--- src/rtl/mod_determinante_3x3_seq.sv ---
// Sequential 3x3 determinant, cofactor expansion along row 0.
// One shared 8x8 multiplier, ten cycles per result, mod-256 arithmetic.
module mod_determinante_3x3_seq (
  input  logic        clk,
  input  logic        rst,
  input  logic        start,
  input  logic [71:0] matriz,
  output logic        busy,
  output logic        done,
  output logic [7:0]  resultado,
  output logic        zero
);

  typedef enum logic [1:0] {
    IDLE,
    MINOR,
    COF,
    DONE
  } state_t;

  state_t      r_state;
  state_t      w_next;
  logic [2:0]  r_step;
  logic [7:0]  r_m [0:8];
  logic [7:0]  r_mn [0:2];
  logic [7:0]  r_prod;
  logic [7:0]  r_acc;
  logic [7:0]  r_res;
  logic        r_zero;
  logic [7:0]  w_a;
  logic [7:0]  w_b;
  logic [7:0]  w_prod;
  logic [7:0]  w_sum;
  logic        w_accept;

  assign w_accept = start &&
    ((r_state == IDLE) || (r_state == DONE));

  // Low byte of the product is sign-agnostic.
  assign w_prod = w_a * w_b;
  assign w_sum  = r_acc + w_prod;

  always_ff @(posedge clk) begin
    if (rst) r_state <= IDLE;
    else     r_state <= w_next;
  end

  always_comb begin
    w_next = r_state;
    unique case (r_state)
      IDLE:  if (start) w_next = MINOR;
      MINOR: if (r_step == 3'd5) w_next = COF;
      COF:   if (r_step == 3'd2) w_next = DONE;
      DONE:  w_next = start ? MINOR : IDLE;
    endcase
  end

  always_comb begin
    w_a = '0;
    w_b = '0;
    unique case (r_state)
      MINOR: begin
        case (r_step)
          3'd0: begin w_a = r_m[4]; w_b = r_m[8]; end
          3'd1: begin w_a = r_m[5]; w_b = r_m[7]; end
          3'd2: begin w_a = r_m[3]; w_b = r_m[8]; end
          3'd3: begin w_a = r_m[5]; w_b = r_m[6]; end
          3'd4: begin w_a = r_m[3]; w_b = r_m[7]; end
          3'd5: begin w_a = r_m[4]; w_b = r_m[6]; end
          default: ;
        endcase
      end
      COF: begin
        case (r_step)
          3'd0: begin w_a = r_m[0]; w_b = r_mn[0]; end
          3'd1: begin w_a = r_m[1]; w_b = r_mn[1]; end
          3'd2: begin w_a = r_m[2]; w_b = r_mn[2]; end
          default: ;
        endcase
      end
      default: ;
    endcase
  end

  always_ff @(posedge clk) begin
    if (rst) begin
      for (int i = 0; i < 9; i++) r_m[i] <= '0;
      for (int i = 0; i < 3; i++) r_mn[i] <= '0;
      r_step <= '0;
      r_prod <= '0;
      r_acc  <= '0;
      r_res  <= '0;
      r_zero <= 1'b1;
    end else if (w_accept) begin
      for (int i = 0; i < 9; i++)
        r_m[i] <= matriz[8*i +: 8];
      r_step <= '0;
      r_acc  <= '0;
    end else begin
      unique case (r_state)
        MINOR: begin
          // Even step parks the first product, odd step forms the minor.
          if (!r_step[0]) r_prod <= w_prod;
          else r_mn[r_step[2:1]] <= r_prod - w_prod;
          r_step <= (r_step == 3'd5) ? 3'd0 : r_step + 3'd1;
        end
        COF: begin
          case (r_step)
            3'd0: r_acc <= w_prod;
            3'd1: r_acc <= r_acc - w_prod;
            3'd2: begin
              r_acc  <= w_sum;
              r_res  <= w_sum;
              r_zero <= (w_sum == 8'h00);
            end
            default: ;
          endcase
          r_step <= (r_step == 3'd2) ? 3'd0 : r_step + 3'd1;
        end
        default: ;
      endcase
    end
  end

  assign busy      = (r_state == MINOR) || (r_state == COF);
  assign done      = (r_state == DONE);
  assign resultado = r_res;
  assign zero      = r_zero;

endmodule

--- config.mk ---
export PLATFORM = asap7
export DESIGN_NAME = mod_determinante_3x3_seq
export DESIGN_NICKNAME = d
export VERILOG_FILES = /design/src/rtl/mod_determinante_3x3_seq.sv
export SDC_FILE = /design/constraint.sdc
export NUM_CORES = 1
export LEC_CHECK = 0
export ABC_CLOCK_PERIOD_IN_PS = 2440
export BUFFER_PORTS_ARGS = -buffer_cell BUFx2_ASAP7_75t_R
export CORE_MARGIN = 1
export CORE_UTILIZATION = 50
export CORNER = TC
export CTS_CLUSTER_DIAMETER = 40
export DETAILED_ROUTE_END_ITERATION = 6
export PLACE_DENSITY = 0.71
export SLEW_MARGIN = 30
export SYNTH_ARGS = -nofsm -noshare
export SYNTH_HDL_FRONTEND = slang
export SYNTH_SLANG_ARGS = --single-unit
--- constraint.sdc ---
# times in ps, capacitances in fF
create_clock -name clk -period 2440 [get_ports clk]
set_clock_uncertainty 20 [all_clocks]
set_input_delay 0 -clock clk [delete_from_list [all_inputs] [get_ports clk]]
set_output_delay 0 -clock clk [all_outputs]
set_load 2 [all_outputs]
# Word level (Yosys, flattened, before mapping)
# Memory sizes are Yosys's and may differ from the RTL's.
# Cells that the tools add are included.
# word_totals
elab_cells	92
out_inout_bits	11
mem_count	2
ramBits	96
inputBits	75
regBits	30
# mem_list
memory	depth	width	read_ports	rd_clocked_by_memory_dff	wr	line	text
r_m	9	8	9	0	9	24	logic [7:0] r_m [0:8];
r_mn	3	8	3	0	3	25	logic [7:0] r_mn [0:2];
# classes
n_bitwise	11
n_addsub	4
muxes	37
eq_ne	11
mul	1
n_reduce_logical	20
# op_table
cell	n
$pmux W8 S3	5
$mux W8	10
$pmux W8 S2	2
$sub A8 B8 Y8	2
$reduce_or A2 Y1	7
$mux W1	12
$or A1 B1 Y1	9
$reduce_and A3 Y1	3
$add A8 B8 Y8	1
$logic_not A8 Y1	1
$mul A8 B8 Y8	1
$mux W2	4
$pmux W2 S4	1
$reduce_or A8 Y1	1
$eq A3 B2 Y1 const B	2
$eq A3 B3 Y1 const B	2
$mux W3	2
$ne A2 B2 Y1 const B	3
$pmux W3 S2	1
$eq A2 B2 Y1 const B	2
$add A3 B1 Y3 const B	1
$eq A3 B1 Y1 const B	1
$logic_not A3 Y1	1
$reduce_bool A3 Y1	1
other kinds (7)	9

# Longest topological paths before layout
# Gate-level depths: netlist of run 1.
# depth
depth_word	8
mapped_depth	28
depth_no_buf	25

# Worst setup path after synthesis of run 1
# OpenSTA, ideal clock, no wires.
# synth_timing
path_type	reg2reg
start	register r_step[0]
end	register r_acc[7]
synth_period_minus_slack_ps	949.6
n_path_buf	4
required_ps	2413.8
stages_incl_launch_ff	24
setup_slack_ps	1490.4
t_arrival_ps	923.4
setup_time_ps	6.2
path_cell_list	DFFHQNx1 BUFx6f BUFx3 AND3x1 BUFx2 AND2x2 AO222x2 BUFx2 AND2x2 FAx1 INVx1 FAx1 XOR2x2 FAx1 FAx1 FAx1 INVx1 FAx1 INVx1 AND3x1 AND4x1 OR4x1 OR5x1 OA31x2
# synth_between
elab_chain_len	7
# synth_rtl
element	line	text
start: declaration	23	logic [2:0] r_step;
start signal: assignment	105	r_step <= (r_step == 3'd5) ? 3'd0 : r_step + 3'd1;
start signal: assignment	118	r_step <= (r_step == 3'd2) ? 3'd0 : r_step + 3'd1;
$eq A3 B1 Y1, or another cell as far along	63, 74	
$reduce_or A2 Y1 (no source line)	n/a	
$pmux W8 S3	63	case (r_step)
$pmux W8 S2	61	unique case (r_state)
$mul A8 B8 Y8 *	40	assign w_prod = w_a * w_b;
named net w_prod[5]	32	logic [7:0] w_prod;
$add A8 B8 Y8 or $sub A8 B8 Y8 (tied branches)	41, 110	
$pmux W8 S3 *	108	case (r_step)
end signal: assignment	109	3'd0: r_acc <= w_prod;
end signal: assignment	110	3'd1: r_acc <= r_acc - w_prod;
end signal: assignment	112	r_acc <= w_sum;
end: declaration	27	logic [7:0] r_acc;
# Mark *: on every way through the listed nets, which the timed path passes. The rest lies on a longest branch.
# A chain may end at the register's enable or synchronous reset.

# Worst setup path in the final report of run 1
# layout_timing
start	register r_state[0]
end	register r_acc[7]
# layout_between
elab_chain_len	5
# layout_rtl
element	line	text
start: declaration	21	state_t r_state;
start signal: assignment	45	else r_state <= w_next;
$eq A2 B2 Y1 or $eq A2 B1 Y1 (tied branches)	61	
$pmux W8 S2	61	
$mul A8 B8 Y8 *	40	
named net w_prod[4]	32	
$add A8 B8 Y8 or $sub A8 B8 Y8 (tied branches)	41, 110	
$pmux W8 S3 *	108	
# Marks and branches as above.

==> results of run 1 <==
path summary, 6_finish.rpt:
check | endpoint | slack, ps | cells after the start
worst min register to register | r_prod[7]$_SDFFE_PP0P_ | 42 | 1
worst max register to register | r_acc[7]$_SDFFE_PP0P_ | 1308 | 20
worst min-delay path | r_m[3][7]$_SDFFCE_PN0P_ | 2 | 7
worst max-delay path | r_acc[7]$_SDFFE_PP0P_ | 1308 | 20
final cells by class:
type / count / area (sq um) / share of cell area
Multi-Input combinational cell: 576 / 66.79 / 0.4233
Clock buffer: 22 / 4.534 / 0.02874
Inverter: 143 / 6.328 / 0.04011
Timing Repair Buffer: 521 / 38.45 / 0.2437
Sequential cell: 126 / 36.77 / 0.2331
Clock inverter: 10 / 1.691 / 0.01072
Tap cell: 110 / 3.208 / 0.02033
per-stage QoR:
stage	instances	util	hold WS [ps]	cell area, sq um	setup WS, ps
3_3_place_gp	1044	0.5329	3.531	119.6	1321
4_1_cts	1292	0.6307	-46.88	141.6	1298
6_report	1508	0.7027	1.839	157.8	1308
2_1_floorplan	908	-	-12.91	114.7	1490
3_5_place_dp	1044	0.5329	3.760	119.6	1304
5_1_grt	1508	0.7027	0.2199	157.8	1260
critical path, stage by stage (launching register included):
cell and delay (ps):
DFFHQNx1 126, INVx1 90, OR5x1 113, OA222x2 66, NAND2x1 32, AND2x2 31, FAx1 67, XOR2x2 51
XNOR2x2 39, FAx1 141, INVx1 43, FAx1 35, FAx1 29, INVx1 19, FAx1 47, INVx1 18
AND3x1 22, AND4x1 19, OR4x1 36, OR5x1 48, OA31x2 25
state kept, by name, summed over array words and instances (netlist names):
name / flops
r_acc: 8
r_prod: 8
resultado: 8
r_step: 3
zero: 1
r_state: 2
r_m: 72
r_mn: 24
cell families after synthesis:
kind of cell,after synthesis,share of synthesized area
and+or+nand+nor,220,0.1716
buffers and inverters,206,0.09748
AOI/OAI and AO/OA,283,0.2987
xor gates and xnor gates,41,0.05757
DFF,126,0.3203
adders and majority gates,32,0.05440
power groups by stage:
stage | sequential [mW] | combinational (mW) | clock, mW
floorplan | 0.0690 | 0.0160 | 0
global placement | 0.0697 | 0.0189 | 0
detailed placement | 0.0697 | 0.0189 | 0
CTS | 0.0678 | 0.0251 | 0.0712
global route | 0.0680 | 0.0337 | 0.0733
finish | 0.0679 | 0.0328 | 0.0719
synth_stat cells, drive strengths merged, types with 2 or more instances:
| cell type | number |
|---|---|
| OR4 | 6 |
| AND4 | 7 |
| OA22 | 7 |
| OA222 | 3 |
| AOI211 | 3 |
| DFFHQN | 126 |
| INV | 143 |
| OR5 | 3 |
| NOR2 | 10 |
| XNOR2 | 29 |
| OR3 | 23 |
| AND2 | 44 |
| OR2 | 20 |
| AND3 | 42 |
| NAND2 | 63 |
| OA211 | 45 |
| XOR2 | 12 |
| AO221 | 8 |
| OAI22 | 6 |
| OA21 | 33 |
| AO222 | 2 |
| MAJ | 4 |
| OAI21 | 28 |
| AO32 | 5 |
| AO21 | 48 |
| AO211 | 5 |
| AOI21 | 7 |
| FA | 28 |
| BUF | 63 |
| AO22 | 80 |
timing repair:
item                                    CTS  global route
endpoints found under the setup margin    0             0
hold endpoints to repair                103           103
hold buffers                            216           212
metal layers:
metal | vias up | part of all wire | GRT usage
M7 | - | 0 | 0
M6 | 0 | 0 | 0
M5 | 2 | 0.037 | 0.02659
M4 | 129 | 0.11 | 0.02820
M3 | 955 | 0.54 | 0.2370
M2 | 5736 | 0.31 | 0.2581
M1 | 4005 | - | -
==> impl_metrics.py, run 1 <==
metrics = {
    "global_routing": {
        "grt_overflow": 0,
        "grt_pass1_vias": 8592,
        "grt_pass1_wl_mm": 4.309,
        "grt_max_degree": 75,
        "grt_use_total": 0.1134,
    },
    "detailed_routing": {
        "antenna_left": 0,
        "vias": 10830,
        "totalWireLength_mm": 3.459,
        "wl_per_cell_microns": 2.294,
        "m4_length_microns": 382,
        "drc": 0,
        "drtIter0Drc": 243,
        "wl_m2_mm": 1.084,
        "dr.pass1.iters": 4,
        "vias_per_cell": 7.180,
        "dr_wl_m3_mm": 1.862,
    },
    "yosys": {
        "synth_seq_cells": 126,
        "synth.net_count": 1011,
        "synth.avg_cell_area_sq_um": 0.1263,
        "synth_top_cell_by_area": "DFFHQNx1",
        "async_reset_ff_frac": 0,
        "synth_top_area_frac": 0.3203,
        "synth_cells": 908,
        "synth-main-ff-cell": "DFFHQNx1",
        "synth_cell_types": 41,
        "ys_seq_area_frac": 0.3203,
        "ys_warn_count": 1,
        "synthTopCellsByArea": "DFFHQNx1 (32%), AO22x1 (9.2%), INVx1 (5.4%)",
        "synth_area_sq_um": 114.7,
    },
    "floorplanning": {
        "die_h_microns": 17.15,
        "die_area_sq_um": 294.0,
        "initial_core_util": 0.5109,
        "io_pins": 86,
        "rows": 55,
        "coreArea_sq_um": 224.5,
        "die_x_microns": 17.15,
    },
    "power_and_ir_drop": {
        "power.share.clock": 0.417,
        "comb_power_share": 0.190,
        "p_leak_nw": 152.9,
        "p_int_mw": 0.1242,
        "p_total_mw": 0.1726,
        "seqPwrFrac": 0.393,
        "ir_worst_vdd_v": 0.0006098,
        "power_per_cell_area_nw_per_um2": 1094,
        "switching_share": 0.2791,
        "p_sw_mw": 0.04816,
    },
    "cts": {
        "cts_setup_buffers": 0,
        "clkSinkCount": 126,
        "h-tree-depth": 4,
        "cts_root_buf": "BUFx4",
        "clk_latency_ps": 87,
        "cts_buffer_depth": 2,
        "cts_resized": 0,
        "cts_buffers": 17,
        "tritoncts": "built",
        "cts.clk_slew.worst_paths_ps": 19,
    },
    "worst_setup_path": {
        "critPathKind": "flip-flop to flip-flop",
        "cp-start-kind": "flip-flop",
        "crit_fanout": 22,
        "arrival_ps": 1190,
        "cp.required_ps": 2497,
        "cp-end-kind": "flip-flop",
        "cp-startpoint": "r_state[0]$_SDFFE_PP0P_",
        "r2r_start": "r_state[0]$_SDFFE_PP0P_",
    },
    "worst_hold_path": {
        "hold_class": "primary input to flip-flop",
        "min_from": "matriz[31]",
    },
    "final_layout": {
        "final_cell_mix": "BUFx2 (513), INVx1 (141), DFFHQNx1 (124), AO22x1 (80), NAND2x1 (63)",
        "final_net_count": 1488,
        "diodes": 0,
        "final_common_cell": "BUFx2",
        "areaGrowthSynthToFinish_pct": 37.53,
        "nFillCells": 922,
        "drive_above_1_share": 0.5451,
    },
    "timing": {
        "min_period_over_period": 0.4641,
        "slew_violations": 0,
        "grt_setup_unrepaired": "false",
        "relSlewSlack": 0.4090,
        "post-route-min-period_ps": 1132,
        "setup-tns-final_ps": 0,
        "hold_viol": 0,
        "max_freq_mhz": 883.0,
        "worstMarginPinSlew_ps": 189.1,
        "setup_viol": 0,
    },
    "place": {
        "io_buffers": 85,
        "dp_hpwl_mm": 1.810,
        "gp_congestion": 0.5878,
    },
    "status": {
        "status": "complete, no violations",
    },
    "flow_run": {
        "cap_violations": 0,
    },
}
No activity file was read; power rests on OpenSTA's default activity.
==> run 2: changes to the inputs <==
--- a/config.mk
+++ b/config.mk
@@ -5,7 +5,7 @@
 export SDC_FILE = /design/constraint.sdc
 export NUM_CORES = 1
 export LEC_CHECK = 0
-export ABC_CLOCK_PERIOD_IN_PS = 2440
+export ABC_CLOCK_PERIOD_IN_PS = 1130
 export BUFFER_PORTS_ARGS = -buffer_cell BUFx2_ASAP7_75t_R
 export CORE_MARGIN = 1
 export CORE_UTILIZATION = 50
==> constraint.sdc (replaced) <==
# times in ps, capacitances in fF
create_clock -name clk -period 1130 [get_ports clk]
set_clock_uncertainty 20 [all_clocks]
set_input_delay 0 -clock clk [delete_from_list [all_inputs] [get_ports clk]]
set_output_delay 0 -clock clk [all_outputs]
set_load 2 [all_outputs]
==> impl_metrics.py, run 2 (synthesized netlist as in run 1, its figures left out) <==
metrics = {
    "status": {
        "status": "complete, no violations",
    },
    "worst_setup_path": {
        "cp.required_ps": 1180,
        "critPathBufInv": 3,
        "cp-start-kind": "flip-flop",
        "cpPeakStageDelay_ps": 92,
        "crit_fanout": 22,
        "cp_top_family": "compound AO/OA/AOI/OAI gates",
        "arrival_ps": 1065,
        "r2r_start": "r_step[2]$_SDFFE_PP0P_",
        "critPathKind": "flip-flop to flip-flop",
        "cp-startpoint": "r_step[2]$_SDFFE_PP0P_",
        "cp_slowest_cell": "DFFHQNx1",
        "cp-end-kind": "flip-flop",
        "crit_path_frequent_cell": "FAx1",
        "crit_chain": "INVx2 -> OA211x2 -> OA21x2 -> OA211x2 -> AO21x1 -> AND2x2 -> FAx1 -> INVx1 -> FAx1 -> XOR2x2 -> FAx1 -> FAx1 -> INVx1 -> FAx1 -> XNOR2x2 -> XNOR2x2 -> XNOR2x1 -> OR3x1 -> OA211x2 -> AO211x2 -> NAND2x1 -> XNOR2x2 -> XNOR2x2 -> OA21x2",
    },
    "timing": {
        "max_freq_mhz": 985.2,
        "relSlewSlack": 0.4248,
        "min_period_over_period": 0.8983,
        "hold_slack_ps": 3.905,
        "setup-tns-final_ps": 0,
        "hold_viol": 0,
        "worstMarginPinSlew_ps": 184.1,
        "post-route-min-period_ps": 1015,
        "grt_setup_unrepaired": "false",
        "slew_violations": 0,
        "setup_viol": 0,
    },
    "final_layout": {
        "top_regs": "r_m: 72 flops, r_mn: 24 flops",
        "final_common_cell": "BUFx2",
        "fin_util": 0.7024,
        "diodes": 0,
        "final_net_count": 1492,
        "largest_register_ffs": 72,
        "final_cell_mix": "BUFx2 (511), INVx1 (141), DFFHQNx1 (124), AO22x1 (80), NAND2x1 (63)",
        "registers.top_by_ff_count": "r_m",
        "nFillCells": 967,
        "areaGrowthSynthToFinish_pct": 37.48,
        "fin_area_sq_um": 157.7,
        "drive_above_1_share": 0.5464,
    },
    "floorplanning": {
        "io_pins": 86,
        "die_x_microns": 17.15,
        "rows": 55,
        "die_h_microns": 17.15,
        "coreArea_sq_um": 224.5,
        "die_area_sq_um": 294.0,
        "initial_core_util": 0.5109,
    },
    "global_routing": {
        "grt_overflow": 0,
        "grt_pass1_wl_mm": 4.363,
        "grt_max_degree": 73,
        "grt_pass1_vias": 8812,
        "grt_use_total": 0.1137,
    },
    "place": {
        "gp_congestion": 0.6178,
        "io_buffers": 85,
        "place_area_sq_um": 120.6,
        "dp_hpwl_mm": 1.857,
    },
    "detailed_routing": {
        "vias_per_cell": 7.171,
        "dr.pass1.iters": 4,
        "vias": 10840,
        "antenna_left": 0,
        "drtIter0Drc": 254,
        "drc": 0,
        "totalWireLength_mm": 3.522,
        "wl_per_cell_microns": 2.329,
    },
    "cts": {
        "cts_buffer_depth": 2,
        "cts_resized": 0,
        "tritoncts": "built",
        "h-tree-depth": 4,
        "cts_setup_buffers": 0,
        "cts-hold-fix-buffers": 220,
        "clk_latency_ps": 86,
        "cts.clk_slew.worst_paths_ps": 16,
        "cts_root_buf": "BUFx4",
        "cts_buffers": 17,
        "clkSinkCount": 126,
    },
    "worst_hold_path": {
        "min_from": "matriz[62]",
        "hold_class": "primary input to flip-flop",
    },
    "power_and_ir_drop": {
        "p_leak_nw": 152.9,
        "p_total_mw": 0.3738,
        "ir_worst_vdd_v": 0.001063,
        "power_per_cell_area_nw_per_um2": 2370,
    },
    "flow_run": {
        "cap_violations": 0,
    },
}
## run 2: final cells by class
type                    count  area (sq um)  area share
multi-input cells         576         66.79      0.4235
clock buffers              21         4.564     0.02894
clock inverters            11         1.516    0.009614
well taps                 110         3.208     0.02034
flip-flops and latches    126         36.77      0.2332
inverters                 143         6.328     0.04012
repair buffers            525         38.53      0.2443
## run 2: worst reg2reg max path: stages, from the launching register on
cell	delay [ps]
DFFHQNx1	92
INVx2	58
OA211x2	69
OA21x2	28
OA211x2	32
AO21x1	32
AND2x2	30
FAx1	23
INVx1	19
FAx1	64
XOR2x2	45
FAx1	64
FAx1	37
INVx1	21
FAx1	28
XNOR2x2	42
XNOR2x2	28
XNOR2x1	30
OR3x1	38
OA211x2	38
AO211x2	32
NAND2x1	25
XNOR2x2	49
XNOR2x2	36
OA21x2	22
## run 2: power breakdown
group / leakage (nW) / switching, mW / internal, mW
registers: 28.1 / 0.00539 / 0.141
clock network: 8.27 / 0.0654 / 0.0905
logic: 116 / 0.0327 / 0.0385
## run 2: path summary, 6_finish.rpt
kind                                                 end  slack, ps  cells after the start
worst max-delay path            r_mn[1][7]$_SDFFCE_PN0P_        115                     24
worst min-delay path             r_m[7][6]$_SDFFCE_PN0P_          4                      7
worst max register to register  r_mn[1][7]$_SDFFCE_PN0P_        115                     24
worst min register to register  r_mn[1][6]$_SDFFCE_PN0P_         43                      2
## run 2: metal layers
layer | GRT usage | routed length [microns]
M2 | 0.2546 | 1134
M3 | 0.2431 | 1892
M4 | 0.02715 | 342
M5 | 0.02537 | 152
M6 | 0 | 0
M7 | 0 | 0
## run 2: through the flow
| step | cells | setup slack [ps] |
|---|---|---|
| 2_1_floorplan | 908 | 180.4 |
| 3_3_place_gp | 1054 | 133.5 |
| 3_5_place_dp | 1054 | 120.2 |
| 4_1_cts | 1306 | 125.0 |
| 5_1_grt | 1512 | 87.31 |
| 6_report | 1512 | 115.0 |
==> run 3: changes to the inputs <==
--- a/config.mk
+++ b/config.mk
@@ -12,6 +12,7 @@
 export CORNER = TC
 export CTS_CLUSTER_DIAMETER = 40
 export DETAILED_ROUTE_END_ITERATION = 6
+export HOLD_SLACK_MARGIN = 8.0
 export PLACE_DENSITY = 0.71
 export SLEW_MARGIN = 30
 export SYNTH_ARGS = -nofsm -noshare
==> constraint.sdc (replaced) <==
# times in ps, capacitances in fF
create_clock -name clk -period 1130 [get_ports clk]
set_clock_uncertainty 20 [all_clocks]
set_input_delay 339 -clock clk [delete_from_list [all_inputs] [get_ports clk]]
set_output_delay 339 -clock clk [all_outputs]
set_load 2 [all_outputs]
==> impl_metrics.py, run 3 (synthesized netlist as in run 1, its figures left out) <==
metrics = {
    "worst_setup_path": {
        "cp.required_ps": 1182,
        "cp_top_family": "compound AO/OA/AOI/OAI gates",
        "cp-end-kind": "flip-flop",
        "crit_chain": "INVx2 -> OA211x2 -> OA21x2 -> OA211x2 -> AO21x1 -> AND2x2 -> FAx1 -> INVx1 -> FAx1 -> XOR2x2 -> FAx1 -> FAx1 -> INVx1 -> FAx1 -> XNOR2x2 -> XNOR2x2 -> XNOR2x1 -> OR3x1 -> OA211x2 -> AO211x2 -> NAND2x1 -> XNOR2x2 -> XNOR2x2 -> OA21x2",
        "cp-start-kind": "flip-flop",
        "arrival_ps": 1088,
        "critPathBufInv": 3,
        "cpPeakStageDelay_ps": 105,
        "crit_path_frequent_cell": "FAx1",
        "crit_fanout": 22,
        "critPathKind": "flip-flop to flip-flop",
        "cp_slowest_cell": "DFFHQNx1",
    },
    "floorplanning": {
        "die_x_microns": 17.15,
        "die_h_microns": 17.15,
        "initial_core_util": 0.5109,
        "die_area_sq_um": 294.0,
        "io_pins": 86,
        "coreArea_sq_um": 224.5,
        "rows": 55,
    },
    "final_layout": {
        "registers.top_by_ff_count": "r_m",
        "final_common_cell": "INVx1",
        "fin_area_sq_um": 127.1,
        "top_regs": "r_m: 72 flops, r_mn: 24 flops",
        "final_net_count": 1066,
        "largest_register_ffs": 72,
        "drive_above_1_share": 0.3484,
        "diodes": 0,
        "areaGrowthSynthToFinish_pct": 10.75,
        "final_cell_mix": "INVx1 (141), DFFHQNx1 (124), BUFx2 (85), AO22x1 (80), NAND2x1 (63)",
    },
    "cts": {
        "cts_buffer_depth": 2,
        "h-tree-depth": 4,
        "cts_resized": 0,
        "clkSinkCount": 126,
        "clk_latency_ps": 88,
        "tritoncts": "built",
        "cts_root_buf": "BUFx4",
        "cts_setup_buffers": 0,
        "cts-hold-fix-buffers": 0,
        "cts.clk_slew.worst_paths_ps": 16,
        "cts_buffers": 17,
    },
    "place": {
        "dp_hpwl_mm": 1.846,
        "io_buffers": 85,
        "place_area_sq_um": 120.7,
        "gp_congestion": 0.6168,
    },
    "timing": {
        "setup-tns-final_ps": 0,
        "hold_viol": 0,
        "max_freq_mhz": 965.4,
        "min_period_over_period": 0.9167,
        "worstMarginPinSlew_ps": 160.6,
        "post-route-min-period_ps": 1036,
        "grt_setup_unrepaired": "false",
        "slew_violations": 0,
        "setup_viol": 0,
        "relSlewSlack": 0.4980,
    },
    "detailed_routing": {
        "totalWireLength_mm": 2.464,
        "m4_length_microns": 218,
        "wl_m2_mm": 1.000,
        "vias": 8256,
        "dr.pass1.iters": 4,
        "wl_per_cell_microns": 2.269,
        "antenna_left": 0,
        "vias_per_cell": 7.602,
        "drtIter0Drc": 205,
        "drc": 0,
        "dr_wl_m3_mm": 1.188,
    },
    "worst_hold_path": {
        "hold_class": "flip-flop to flip-flop",
    },
    "status": {
        "status": "complete, no violations",
    },
    "global_routing": {
        "grt_pass1_vias": 7535,
        "grt_max_degree": 73,
        "grt_use_total": 0.1017,
        "grt_overflow": 0,
        "grt_pass1_wl_mm": 3.861,
    },
    "flow_run": {
        "cap_violations": 0,
    },
    "power_and_ir_drop": {
        "p_leak_nw": 121.7,
        "ir_worst_vdd_v": 0.001237,
        "power_per_cell_area_nw_per_um2": 2705,
    },
}
-- run 3: changes by cell type in the layout (fill, tap and decap cells not counted) --
cell / delta
INVx6: -2
BUFx6f: +2
BUFx3: -2
CKINVDCx6p67: +1
BUFx2: -426
INVx3: +1
BUFx10: +1
BUFx4f: -1
-- run 3: tightest hold or removal path: cells and delay by family, from the launching register on --
kind               cells  cell delay (ps)
DFF                    1               51
and+or+nand+nor        1               18
AOI/OAI and AO/OA      1                7
-- run 3: layout make-up --
class                      instances  area, sq um
clock buffer                      21        4.651
clock inverter                    11        1.706
fill                            1170        97.48
inverter                         143        6.328
multi-input combinational        576        66.79
sequential                       126        36.77
tap                              110        3.208
timing repair buffer              99        7.596
-- run 3: worst paths after layout --
| path | from | to | slack (ps) | depth (start not counted) |
|---|---|---|---|---|
| setup / recovery | r_step[2]$_SDFFE_PP0P_ | r_mn[1][7]$_SDFFCE_PN0P_ | 94 | 24 |
| hold reg to reg | r_mn[2][6]$_SDFFCE_PN0P_ | r_mn[2][6]$_SDFFCE_PN0P_ | 43 | 2 |
| setup reg to reg | r_step[2]$_SDFFE_PP0P_ | r_mn[1][7]$_SDFFCE_PN0P_ | 94 | 24 |
| hold / removal | r_mn[2][6]$_SDFFCE_PN0P_ | r_mn[2][6]$_SDFFCE_PN0P_ | 43 | 2 |
-- run 3: metrics by stage --
stage	setup slack (ps)	instances	util	hold slack, ps	power, mW
after floorplan	180.4	908	-	39.86	0.1834
after global placement	113.1	1054	0.5375	41.73	0.1914
after detailed placement	103.0	1054	0.5375	42.76	0.1915
final	94.15	1086	0.5658	42.86	0.3436
after CTS	100.2	1086	0.5658	43.05	0.3443
after global routing	54.07	1086	0.5658	45.81	0.3513
-- run 3: report_power, final --
group / switching, mW / internal, mW
Combinational: 0.0229 / 0.0190
Sequential: 0.00449 / 0.141
Clock: 0.0636 / 0.0925
Total: 0.0909 / 0.253
-- run 3: routing by layer --
metal  track usage  share of wire
M2          0.2459           0.41
M3          0.1976           0.48
M4         0.03030          0.088
M5         0.02239          0.023
M6               0              0
M7               0              0
